<file path="src/rtl/uart_imem_loader.sv">
// Boot loader: assembles UART bytes little-endian into words, writes them to
// consecutive instruction-memory addresses and holds the core until a terminator run.
module uart_imem_loader #(
    parameter int                WORD_W         = 32,
    parameter int                DEPTH          = 64,
    parameter int                ADDR_W         = 6,
    parameter logic [WORD_W-1:0] TERM_WORD      = {WORD_W{1'b1}},
    parameter int                TERM_COUNT     = 2,
    parameter int                TIMEOUT_CYCLES = 1000000
) (
    input  logic              clk,
    input  logic              rst,
    input  logic              load_en,
    input  logic              rx_valid,
    input  logic [7:0]        rx_data,
    input  logic              rx_break,
    output logic              mem_we,
    output logic [ADDR_W-1:0] mem_addr,
    output logic [WORD_W-1:0] mem_wdata,
    output logic [ADDR_W:0]   words_loaded,
    output logic              write_done,
    output logic              err_timeout,
    output logic              err_overflow,
    output logic              cpu_hold
);

    localparam int LANES = WORD_W / 8;
    localparam int IDX_W = (LANES > 1) ? $clog2(LANES) : 1;
    localparam int RUN_W = $clog2(TERM_COUNT + 1);
    localparam int TO_W  = $clog2(TIMEOUT_CYCLES + 1);
    localparam int CNT_W = ADDR_W + 2;

    typedef enum logic [1:0] {
        S_LOAD,
        S_DONE,
        S_ERROR
    } state_t;

    state_t            state, state_nxt;
    logic [IDX_W-1:0]  idx;
    logic [WORD_W-1:0] word_buf;
    logic [WORD_W-1:0] word_full;
    logic [RUN_W-1:0]  term_run;
    logic [TO_W-1:0]   to_cnt;
    logic [ADDR_W-1:0] wr_addr;

    logic accept, last_byte, full, word_done, write_ok, overflow, term_hit, timeout_hit;

    assign accept    = rx_valid && load_en && !rx_break && (state == S_LOAD);
    assign last_byte = (idx == IDX_W'(LANES - 1));
    // A write still in flight counts against capacity before words_loaded catches up.
    assign full      = (CNT_W'(words_loaded) + CNT_W'(mem_we)) >= CNT_W'(DEPTH);
    assign word_done = accept && last_byte;
    assign overflow  = word_done && full;
    assign write_ok  = word_done && !full;
    assign term_hit  = mem_we && (mem_wdata == TERM_WORD) &&
                       (term_run == RUN_W'(TERM_COUNT - 1));
    assign timeout_hit = (state == S_LOAD) && load_en && (idx != '0) && !accept &&
                         (to_cnt == TO_W'(TIMEOUT_CYCLES - 1));

    assign write_done = (state == S_DONE);
    assign cpu_hold   = (state != S_DONE);

    always_comb begin
        word_full = word_buf;
        word_full[int'(idx)*8 +: 8] = rx_data;
    end

    always_comb begin
        // NOTE: default first so every path assigns state_nxt and no latch is inferred.
        state_nxt = state;
        if (rx_break) begin
            state_nxt = S_LOAD;
        end else begin
            case (state)
                S_LOAD: begin
                    if (overflow)      state_nxt = S_ERROR;
                    else if (term_hit) state_nxt = S_DONE;
                end
                default: state_nxt = state;
            endcase
        end
    end

    always_ff @(posedge clk) begin
        // NOTE: non-blocking assignments so every register samples pre-edge values.
        if (rst) state <= S_LOAD;
        else     state <= state_nxt;
    end

    always_ff @(posedge clk) begin
        if (rst) begin
            idx          <= '0;
            word_buf     <= '0;
            term_run     <= '0;
            to_cnt       <= '0;
            wr_addr      <= '0;
            words_loaded <= '0;
            mem_we       <= 1'b0;
            mem_addr     <= '0;
            mem_wdata    <= '0;
            err_timeout  <= 1'b0;
            err_overflow <= 1'b0;
        end else if (rx_break) begin
            idx          <= '0;
            word_buf     <= '0;
            term_run     <= '0;
            to_cnt       <= '0;
            wr_addr      <= '0;
            words_loaded <= '0;
            mem_we       <= 1'b0;
            err_timeout  <= 1'b0;
            err_overflow <= 1'b0;
        end else begin
            mem_we <= write_ok;
            if (write_ok) begin
                mem_wdata <= word_full;
                mem_addr  <= mem_we ? wr_addr + 1'b1 : wr_addr;
            end

            if (mem_we) begin
                wr_addr      <= wr_addr + 1'b1;
                words_loaded <= words_loaded + 1'b1;
                term_run     <= (mem_wdata == TERM_WORD) ? term_run + 1'b1 : '0;
            end

            // Partial-word watchdog: only ticks while a word is half assembled.
            if (accept) begin
                word_buf[int'(idx)*8 +: 8] <= rx_data;
                idx    <= last_byte ? '0 : idx + 1'b1;
                to_cnt <= '0;
            end else if (timeout_hit) begin
                idx         <= '0;
                to_cnt      <= '0;
                err_timeout <= 1'b1;
            end else if ((state == S_LOAD) && load_en && (idx != '0)) begin
                to_cnt <= to_cnt + 1'b1;
            end

            if (overflow) err_overflow <= 1'b1;
        end
    end

endmodule
</file>
<file path="config.mk">
export PLATFORM = asap7
export DESIGN_NAME = uart_imem_loader
export DESIGN_NICKNAME = d
export VERILOG_FILES = /design/src/rtl/uart_imem_loader.sv
export SDC_FILE = /design/constraint.sdc
export NUM_CORES = 1
export LEC_CHECK = 0
export BUFFER_PORTS_ARGS = -buffer_cell BUFx3_ASAP7_75t_R
export CAP_MARGIN = 40
export CORE_MARGIN = 1
export CORE_UTILIZATION = 49
export CORNER = BC
export DETAILED_ROUTE_END_ITERATION = 8
export MAX_ROUTING_LAYER = M5
export PLACE_DENSITY = 0.69
export REMOVE_ABC_BUFFERS = 1
export SYNTH_ARGS = -nofsm -noshare
export SYNTH_HDL_FRONTEND = slang
export SYNTH_SLANG_ARGS = --single-unit
</file>
<file path="constraint.sdc">
# times in ps, capacitances in fF
create_clock -name clk -period 310 [get_ports clk]
set_input_delay 46.5 -clock clk [delete_from_list [all_inputs] [get_ports clk]]
set_output_delay 46.5 -clock clk [all_outputs]
set_load 3 [all_outputs]
</file>
==> results of run 1 <==
## synth_stat cells
cell,instances,area (um2)
AND2x4,1,0.146
XOR2x2,11,1.76
AOI21x1,1,0.117
NAND2x1,39,3.41
NAND2x2,1,0.146
OAI21x1,9,1.05
OA211x2,62,7.23
AND3x1,22,1.92
OA21x2,4,0.408
OR3x1,23,2.01
NOR2x1,12,1.05
OR2x2,10,0.875
OR5x1,30,3.50
AND5x1,2,0.233
NAND3x1,1,0.160
AO21x2,1,0.102
XNOR2x2,5,0.802
AOI211x1,2,0.350
BUFx3,3,0.262
BUFx6f,2,0.292
INVx1,84,3.67
BUFx2,32,2.33
AND4x1,5,0.510
DFFHQNx1,104,30.3
OR4x1,22,2.25
AND2x2,19,1.66
AO21x1,3,0.262
## kinds of logic (layout without fill, tap and decap cells)
group                  count (synthesis)  in the layout
AO/OA/AOI/OAI                         82             82
XOR/XNOR                              16             16
buffers and inverters                121            171
flip-flops                           104            104
AND/OR/NAND/NOR                      187            187
## flip-flops by register name, indices dropped and copies added (netlist names)
signal / cells
state: 2
mem_addr: 6
mem_wdata: 32
idx: 2
term_run: 2
err_overflow: 1
mem_we: 1
wr_addr: 6
words_loaded: 7
to_cnt: 20
err_timeout: 1
word_buf: 24
## worst min-delay path by stage
stage,slack [ps],to
2_1_floorplan,35,err_overflow$_SDFFE_PP0P_
3_3_place_gp,36,err_overflow$_SDFFE_PP0P_
3_5_place_dp,37,err_overflow$_SDFFE_PP0P_
4_1_cts,13,mem_addr[4]$_SDFFE_PP0P_
5_1_grt,12,mem_addr[4]$_SDFFE_PP0P_
6_report,14,mem_addr[4]$_SDFFE_PP0P_
## critical path, stage by stage, from the launching register on
cell and delay [ps]:
DFFHQNx1 54, NAND3x1 18, OR4x1 67, OR4x1 48, XOR2x2 28, AND2x2 14
## area by class of cell
cell class,count,area share (%)
Clock buffer,12,2.70
Clock inverter,4,0.447
Inverter,84,4.90
Multi-Input combinational cell,285,40.0
Sequential cell,104,40.4
Tap cell,84,3.27
Timing Repair Buffer,71,8.28
## metal layers
metal	vias up	GRT usage, %	part of all wire (%)
M7	-	-	0
M1	1844	-	-
M2	2429	18.2	42
M5	0	3.01	3.6
M3	210	15.3	48
M4	55	2.12	6.7
M6	0	-	0
## stage by stage
| stage | power (uW) | worst slack (ps) | std cells |
|---|---|---|---|
| finish | 903 | 67.6 | 644 |
| global route | 922 | 58.6 | 644 |
| CTS | 906 | 69.0 | 644 |
| detailed placement | 558 | 63.7 | 628 |
| global placement | 558 | 65.9 | 628 |
| floorplan | 546 | 11.8 | 473 |
## power by group
group          internal (uW)  total [uW]  switching, uW
clock network            185         366            180
registers                504         505           1.33
logic                   10.8        31.9           21.1
total                    700         903            203
==> impl_results.md, run 1 <==
- Status: completed
- Synth Warn #: 1
- Post-DRT Antenna Nets: 0
- R2R cell count: 5
- WL M3: 582 um
- FP Rows: 42
- Die H: 13.7 um
- XOR/XNOR Fraction of Synth Area: 3.84%
- Core ar.: 132 um2
- Most common cell after layout, fill and taps aside: DFFHQNx1
- WL final: 1210 um
- # fillers: 702
- WL M2: 505 um
- Max Cap Violations: 0
- Io pins: 63
- Hold WS: 13.9 ps
- Fin util: 57.0%
- Synth Area per Inst: 0.131 um2
- R2R setup slack: 68 ps
- Max Slew Vio Count: 0
- Final instance area: 75.0 um2
- Antenna Cells: 0
- Adder-Cell Fraction of Synth Area: 0%
- Setup CP Type: reg2reg
- Syn Inst Count: 510
- Multi-input logic area: 30.0 um2
- Pwr dens: 12000 nW/um2
- Clock root cell: BUFx4
- CTS tree: built
- CP Data Required Time: 352 ps
- Final setup fails: 0
- Min cycle time layout: 242 ps
- Critical path endpoint: to_cnt[16]$_SDFFE_PP0P_
- Worst setup path start: state[1]$_SDFFE_PP0P_
- Fmax: 4130 MHz
- CTS resizes: 0
- Register area: 30.3 um2
- Most frequent cells in the layout: DFFHQNx1 (104), INVx1 (84), BUFx3 (71), OA211x2 (62), NAND2x1 (39)
- Largest net degree at the start of global routing: 38
- Arrival time worst endpoint: 285 ps
- DRC Markers: 0
- Slew margin rel.: 53.9%
- Worst-path clk slew: 23 ps
- Critical path startpoint category: flop
- CP Capture Type: flop
- Via Count: 4538
- Fin. Hold Viols: 0
- HP Class: in2reg
- CP Max Fanout: 19
- Vias per std cell: 7.05
- Post-synthesis compound-gate area fraction: 14.2%
- Die X: 13.7 um
- Reg-to-Reg End: to_cnt[16]$_SDFFE_PP0P_
- Gr usage total: 10.3%
- Die ar.: 187 um2
- Netlist Area Pre-Place: 66.8 um2
- Starting Density: 50.8%
- First-pass GRT wire length: 1970 um
- Routed M4 length: 81 um
- Largest family of logic cells by synthesized area: simple AND/OR/NAND/NOR gates
- Area growth from synthesis to layout: 12.2%
- P_leak: 0.0491 uW
- Wire per inst: 1.89 um
- Hold Path Cell Cnt: 3
- Vias in the first global route: 4131
- Final-stage net count: 568
- Share of cells above drive strength 1: 35.9%
- Iter 0 DRT Violations: 93
- Worst vdd ir: 0.00384 V
- First-pass DRT Iterations: 4
- Bufs on Longest Clock Path: 2
- Synthesized-area fraction occupied by and/or/nand/nor cells: 26.7%
- Port buffer count: 62
- RSZ-0062 raised after global routing: false
- Clock latency on the worst-skew pair: 52 ps
- Hold_buf cts: 0
- Placed inst area: 72.6 um2
- GPL Wtd Cong: 0.572
- Setup bufs post-CTS: 0
- H-tree levels: 3
- R2r startpoint: state[1]$_SDFFE_PP0P_
- Max Clock Skew: 5.03 ps
- DP HPWL: 871 um
- Period utilisation layout: 78.2%
- GRT overflow: 0
- Post-synthesis sequential area ratio: 45.4%
- Slew @ Worst Pin: 148 ps
- TNS Setup: 0 ps
- Total CTS buffers: 9
- Min-delay src: rst
- Number of synthesized register bits: 104
- Synth cell types: 27
- Sink Count: 104
Note: power is estimated with default switching activity, not from simulation.
==> inputs of run 2 (changes only) <==
Settings changed: ABC_AREA set to 1, PLACE_DENSITY 0.69 to 0.68.
Clock period 310 ps to 230 ps, I/O delays scaled along.
==> impl_results.md, run 2 <==
- Synthesized-area fraction occupied by and/or/nand/nor cells: 33.4% (+6.6 points)
- Synth Warn #: 1 (unchanged)
- Bufs on Longest Clock Path: 2 (unchanged)
- RSZ-0062 raised after global routing: false
- Iter 0 DRT Violations: 116 (+25%)
- Fin. Hold Viols: 0 (unchanged)
- Total CTS buffers: 9 (unchanged)
- Final WS setup: 20.3 ps (-47.3 ps)
- DP HPWL: 1030 um (+19%)
- Top Layer Used: M5
- Starting Density: 50.0% (-0.74 points)
- Hold WS: 16.7 ps (+2.84 ps)
- Most frequent cell after synthesis: INVx1
- Post-synthesis compound-gate area fraction: 16.7% (+2.4 points)
- Clock latency on the worst-skew pair: 51 ps (about the same)
- Number of synthesized register bits: 112 (+7.7%)
- XOR/XNOR Fraction of Synth Area: 1.51% (-2.3 points)
- Core ar.: 170 um2 (+29%)
- Max Slew Vio Count: 0 (unchanged)
- Max Clock Skew: 3.97 ps (-1.06 ps)
- Pwr dens: 14000 nW/um2 (+17%)
- Synth Area per Inst: 0.120 um2 (-8.2%)
- Min cycle time layout: 210 ps (-32.7 ps)
- Vias in the first global route: 5349 (+29%)
- WL final: 1390 um (+14%)
- Hold Path Sink: to_cnt[0]$_SDFFE_PP0P_
- Status: completed
- Hold Path Cell Cnt: 4 (+1)
- Setup bufs post-CTS: 0 (unchanged)
- Vias per std cell: 6.25 (-11%)
- Wire per inst: 1.60 um (-15%)
- GPL Wtd Cong: 0.588 (+2.9%)
- Fmax: 4770 MHz (+16%)
- Sw power: 322 uW (+59%)
- Reg-to-Reg End: mem_wdata[17]$_SDFFE_PP0P_
- Slew margin rel.: 60.4% (+6.5 points)
- Antenna Cells: 0 (unchanged)
- Gr usage total: 9.97% (-0.33 points)
- R2r startpoint: state[1]$_SDFFE_PP0P_
- Final setup fails: 0 (unchanged)
- Adder-Cell Fraction of Synth Area: 0% (unchanged)
- Clock root cell: BUFx4
- # fillers: 931 (+33%)
- Non-filler cells, final: 864 (+34%)
- Post-synthesis sequential area ratio: 38.4% (-7.0 points)
- Max Cap Violations: 0 (unchanged)
- First-pass GRT wire length: 2330 um (+18%)
- WL M3: 680 um (+17%)
- CP Capture Type: flop
- CP peak stage delay: 56 ps (-11 ps)
- Synth cell types: 29 (+7.4%)
- Area growth from synthesis to layout: 10.7%
- Setup CP Type: reg2reg
- Post-DRT Antenna Nets: 0 (unchanged)
- Sink Count: 112 (+7.7%)
- Worst-path clk slew: 24 ps (about the same)
- Syn Inst Count: 707 (+39%)
- R2R cell count: 7 (+2)
- Netlist Area Pre-Place: 85.1 um2 (+27%)
- CTS resizes: 0 (unchanged)
- FP Rows: 48 (+14%)
- Crit-path leading delay family: simple AND/OR/NAND/NOR gates
- Io pins: 63 (unchanged)
- Synth top area cells: DFFHQNx1 (38%), NOR2x1 (10%), NAND2x1 (10%)
- CP max-delay cell: DFFHQNx1
- Crit path cell chain: NAND3x2 > INVx1 > AND3x1 > NAND2x2 > BUFx3 > OR2x2 > AOI21x1
- WL M2: 572 um (+13%)
- Via Count: 5402 (+19%)
- Area share of the leading cell type in the synthesized netlist: 38.4% (-7.0 points)
- Hold_buf cts: 0 (unchanged)
- HP Class: in2reg
- Most frequent cells in the layout: INVx1 (122), DFFHQNx1 (112), NOR2x1 (102), NAND2x1 (99), BUFx3 (73)
- Synth Flop Type: DFFHQNx1
- Clock power frac: 38.5% (-2.0 points)
- Final-stage net count: 776 (+37%)
- Setup WS pre-CTS: 24.4 ps (-39.2 ps)
- GRT overflow: 0 (unchanged)
- Area leader, netlist: DFFHQNx1
- CTS tree: built
- Pint: 1000 uW (+43%)
- Final instance area: 94.2 um2 (+26%)
- Buf/Inv on CP: 2 (+2)
- Port buffer count: 62 (unchanged)
- Ys async rst share: 0% (unchanged)
- Largest net degree at the start of global routing: 48 (+26%)
- Most common cell after layout, fill and taps aside: INVx1
- Largest regs: mem_wdata (32), word_buf (32), to_cnt (20)
- Min-delay src: load_en
- First-pass DRT Iterations: 4 (unchanged)
- Net Sw Frac: 24.4% (+1.9 points)
- Share of cells above drive strength 1: 26.0% (-9.9 points)
- Worst vdd ir: 0.00482 V (+26%)
- P_leak: 0.0613 uW (+25%)
- Arrival time worst endpoint: 248 ps (-36 ps)
- H-tree levels: 3 (unchanged)
- Gate power share: 5.7% (+2.2 points)
- Slew @ Worst Pin: 127 ps (-20.8 ps)
- DRC Markers: 0 (unchanged)
- R2R setup slack: 20 ps (-47 ps)
- Cells after DPL: 848 (+35%)
- Synth top cells by count: INVx1 (123), DFFHQNx1 (112), NOR2x1 (102), NAND2x1 (99), AO21x1 (45)
- Die ar.: 230 um2 (+23%)
- Period utilisation layout: 91.2% (+13 points)
- Die X: 15.2 um (+11%)
- Critical path startpoint category: flop
- Placed inst area: 91.6 um2 (+26%)
- Largest family of logic cells by synthesized area: simple AND/OR/NAND/NOR gates
- Reg power frac: 55.8% (-0.2 points)
- Die H: 15.2 um (+11%)
- Routed M4 length: 73 um (-9.9%)
- CP Data Required Time: 268 ps (-84 ps)
- CP Max Fanout: 26 (+7)
## run 2: cell types whose count changed after synthesis, sizes merged, moves of 12 or more
cell	change
AO21	+41
AOI21	+43
INV	+40
NAND2	+62
NAND3	+12
NOR2	+94
OA211	-30
OR2	+24
OR3	-23
OR4	-20
OR5	-30
## run 2: metal layers
| layer | global-route usage [%] | vias to the layer above |
|---|---|---|
| M7 | - | - |
| M4 | 1.76 | 55 |
| M5 | 3.02 | 0 |
| M3 | 15.7 | 171 |
| M2 | 16.8 | 2885 |
| M6 | - | 0 |
| M1 | - | 2291 |
## run 2: through the flow
step                      util [%]  power [uW]  setup TNS, ps
after floorplan                  -         821          -4221
after global placement        53.9         842              0
after detailed placement      53.9         843              0
after CTS                     55.4        1330              0
after global routing          55.4        1350              0
final                         55.4        1320              0
## run 2: cell families (layout without fill, tap and decap cells)
| group | count (synthesis) | in the layout |
|---|---|---|
| and+or+nand+nor | 298 | 298 |
| buffers and inverters | 155 | 216 |
| DFF | 112 | 112 |
| AOI/OAI and AO/OA | 134 | 134 |
| xor gates and xnor gates | 8 | 8 |
## run 2: power by group through the flow
stage / clock network [uW] / registers, uW / logic, uW
floorplan: 0 / 767 / 54.3
detailed placement: 0 / 767 / 75.7
global route: 533 / 738 / 79.4
CTS: 513 / 737 / 76.0
finish: 509 / 737 / 75.5
global placement: 0 / 767 / 75.1
## run 2: area by class of cell
type | instances | area (um2) | share of cell area, %
clock buffer | 12 | 1.91 | 2.03
clock inverter | 4 | 0.656 | 0.697
inverter | 124 | 5.45 | 5.79
multi-input combinational | 440 | 43.9 | 46.6
sequential | 112 | 32.7 | 34.7
tap | 96 | 2.80 | 2.97
timing repair buffer | 76 | 6.82 | 7.24
## run 2: how the worst max path moves through the flow
stage / from / endpoint / slack, ps / cells after the start
floorplan: state[1]$_SDFFE_PP0P_ / idx[0]$_SDFFE_PP0P_ / -83 / 6
detailed placement: state[0]$_SDFFE_PP0P_ / word_buf[0]$_SDFFE_PP0P_ / 24 / 7
CTS: state[0]$_SDFFE_PP0P_ / to_cnt[17]$_SDFFE_PP0P_ / 24 / 7
global placement: state[0]$_SDFFE_PP0P_ / word_buf[22]$_SDFFE_PP0P_ / 27 / 7
finish: state[1]$_SDFFE_PP0P_ / mem_wdata[17]$_SDFFE_PP0P_ / 20 / 7
global route: state[0]$_SDFFE_PP0P_ / to_cnt[16]$_SDFFE_PP0P_ / 12 / 7
## run 2: tightest hold or removal path, cell delays in order
cell	delay [ps]
BUFx3	12
NAND3x2	14
OAI21x1	8
AND3x1	12
==> inputs of run 3 (changes only) <==
Settings changed: ABC_AREA 1 to not set, PLACE_DENSITY 0.68 to 0.69, SLEW_MARGIN set to 15.
==> impl_results.md, run 3 (synthesis gave the netlist of run 1 again) <==
- Status: completed
- Vias per std cell: 7.02 (+12%)
- H-tree levels: 3 (unchanged)
- Min cycle time layout: 212 ps (+1.90 ps)
- Gr usage total: 10.1% (+0.11 points)
- Final instance area: 75.1 um2 (-20%)
- Slew margin rel.: 69.3% (+9.0 points)
- Io pins: 63 (unchanged)
- Pwr dens: 14800 nW/um2 (+5.4%)
- P_leak: 0.0494 uW (-19%)
- GRT overflow: 0 (unchanged)
- Die H: 13.7 um (-9.9%)
- Final setup fails: 0 (unchanged)
- TNS Setup: 0 ps (unchanged)
- First-pass DRT Iterations: 4 (unchanged)
- Final Total Pwr: 1110 uW (-16%)
- FP Rows: 42 (-13%)
- R2r startpoint: state[1]$_SDFFE_PP0P_
- Via Count: 4568 (-15%)
- Clock latency on the worst-skew pair: 50 ps (about the same)
- Period utilisation layout: 92.0% (+0.83 points)
- Sink Count: 104 (-7.1%)
- CTS tree: built
- Worst setup path start: state[1]$_SDFFE_PP0P_
- Most common cell after layout, fill and taps aside: DFFHQNx1
- WL final: 1210 um (-13%)
- CP max-delay cell: DFFHQNx1
- Fin. Hold Viols: 0 (unchanged)
- RSZ-0062 raised after global routing: false
- Worst-path clk slew: 22 ps (-3 ps)
- Largest regs: mem_wdata (32), word_buf (24), to_cnt (20)
- Max Cap Violations: 0 (unchanged)
- Stages on worst setup path: 6 (-1)
- Die X: 13.7 um (-9.9%)
- Die ar.: 187 um2 (-19%)
- R2R cell count: 6 (-1)
- Area growth from synthesis to layout: 12.3%
- Crit-path leading delay family: simple AND/OR/NAND/NOR gates
- R2R setup slack: 18 ps (-2 ps)
- Worst vdd ir: 0.00705 V (+46%)
- CP peak stage delay: 53 ps (-3 ps)
- DRC Markers: 0 (unchanged)
- Crit path cell chain: AND4x1 > AND2x4 > AND4x1 > BUFx3 > AND3x1 > AO21x2
- CP Max Fanout: 25 (-3.8%)
- CTS resizes: 0 (unchanged)
- # fillers: 716 (-23%)
- Wire per inst: 1.86 um (+16%)
- DP HPWL: 867 um (-16%)
- Setup bufs post-CTS: 0 (unchanged)
- CP Data Required Time: 272 ps (+3 ps)
- Arrival time worst endpoint: 253 ps (+5 ps)
- Iter 0 DRT Violations: 116 (unchanged)
- Setup CP Type: reg2reg
- Most flop-heavy register: mem_wdata
- Critical path startpoint category: flop
- Clock root cell: BUFx4
- Max FFs per register: 32
- GPL Wtd Cong: 0.579 (-1.5%)
- Bufs on Longest Clock Path: 2 (unchanged)
- Fmax: 4730 MHz (-0.90%)
- Share of cells above drive strength 1: 36.7% (+11 points)
- First-pass GRT wire length: 1930 um (-17%)
- Port buffer count: 62 (unchanged)
- Slew @ Worst Pin: 98.2 ps (-28.7 ps)
- HP Class: in2reg
- Most frequent cells in the layout: DFFHQNx1 (104), INVx1 (84), BUFx3 (76), OA211x2 (62), NAND2x1 (39)
- Antenna Cells: 0 (unchanged)
- Placed inst area: 73.4 um2 (-20%)
- Max Slew Vio Count: 0 (unchanged)
- Max Clock Skew: 4.23 ps (+0.265 ps)
- Reg-to-Reg End: mem_addr[5]$_SDFFE_PP0P_
- Post-DRT Antenna Nets: 0 (unchanged)
- CP dominant cell by count: AND4x1
- Critical path endpoint: mem_addr[5]$_SDFFE_PP0P_
- Core ar.: 132 um2 (-23%)
- CP Capture Type: flop
- Final-stage net count: 575 (-26%)
- Starting Density: 50.8% (+0.74 points)
- Buf/Inv on CP: 1 (-1)
- Vias in the first global route: 4141 (-23%)
- Total CTS buffers: 9 (unchanged)
- Largest net degree at the start of global routing: 36 (-25%)
- Hold_buf cts: 0 (unchanged)
==> run 3: cell types whose count changed in the layout (fill, tap and decap cells not counted), moves of 30 or more <==
cell     previous run  this run
AO21x1             45         3
AOI21x1            44         1
INVx1             122        84
NAND2x1            99        39
NOR2x1            102        12
OA211x2            32        62
OR5x1               0        30
==> run 3: how the worst min path moves through the flow <==
stage | startpoint | end | slack [ps] | cells after the start
floorplan | err_overflow$_SDFFE_PP0P_ | err_overflow$_SDFFE_PP0P_ | 35 | 1
detailed placement | err_overflow$_SDFFE_PP0P_ | err_overflow$_SDFFE_PP0P_ | 37 | 1
global route | rst | mem_addr[4]$_SDFFE_PP0P_ | 0.7 | 3
global placement | err_overflow$_SDFFE_PP0P_ | err_overflow$_SDFFE_PP0P_ | 37 | 1
CTS | rst | mem_addr[4]$_SDFFE_PP0P_ | 1 | 3
finish | rst | mem_addr[4]$_SDFFE_PP0P_ | 3 | 3
==> run 3: power breakdown <==
group | switching [uW] | internal (uW)
Sequential | 1.85 | 679
Combinational | 29.2 | 16.5
Clock | 228 | 155
==> run 3: per-stage QoR <==
step                      setup WS [ps]  utilization (%)  hold WS [ps]  cells
after floorplan                   -68.2                -          35.3    473
after global placement             18.4             55.7          36.7    635
after detailed placement           15.9             55.7          36.6    635
after CTS                          19.0             57.0          1.27    651
after global routing               11.0             57.0         0.736    651
final                              18.4             57.0          3.02    651
==> run 3: final cells by class <==
type                    instances  area, um2  share of cell area, %
multi-input cells             285       30.0                   39.9
inverters                      84       3.67                   4.90
clock buffers                  13       1.41                   1.88
clock inverters                 3      0.292                  0.389
repair buffers                 78       6.94                   9.25
flip-flops and latches        104       30.3                   40.4
well taps                      84       2.45                   3.26
==> run 3: worst reg2reg max path: stages (launching register included) <==
cell and delay (ps):
DFFHQNx1 53, AND4x1 38, AND2x4 21, AND4x1 26
BUFx3 27, AND3x1 28, AO21x2 12
==> run 3: layer usage <==
layer | up-vias | track usage [%] | routed length, um
M5 | 0 | 3.01 | 42
M2 | 2453 | 17.5 | 515
M7 | - | - | 0
M6 | 0 | - | 0
M3 | 201 | 15.6 | 589
M4 | 56 | 1.58 | 62
M1 | 1858 | - | -
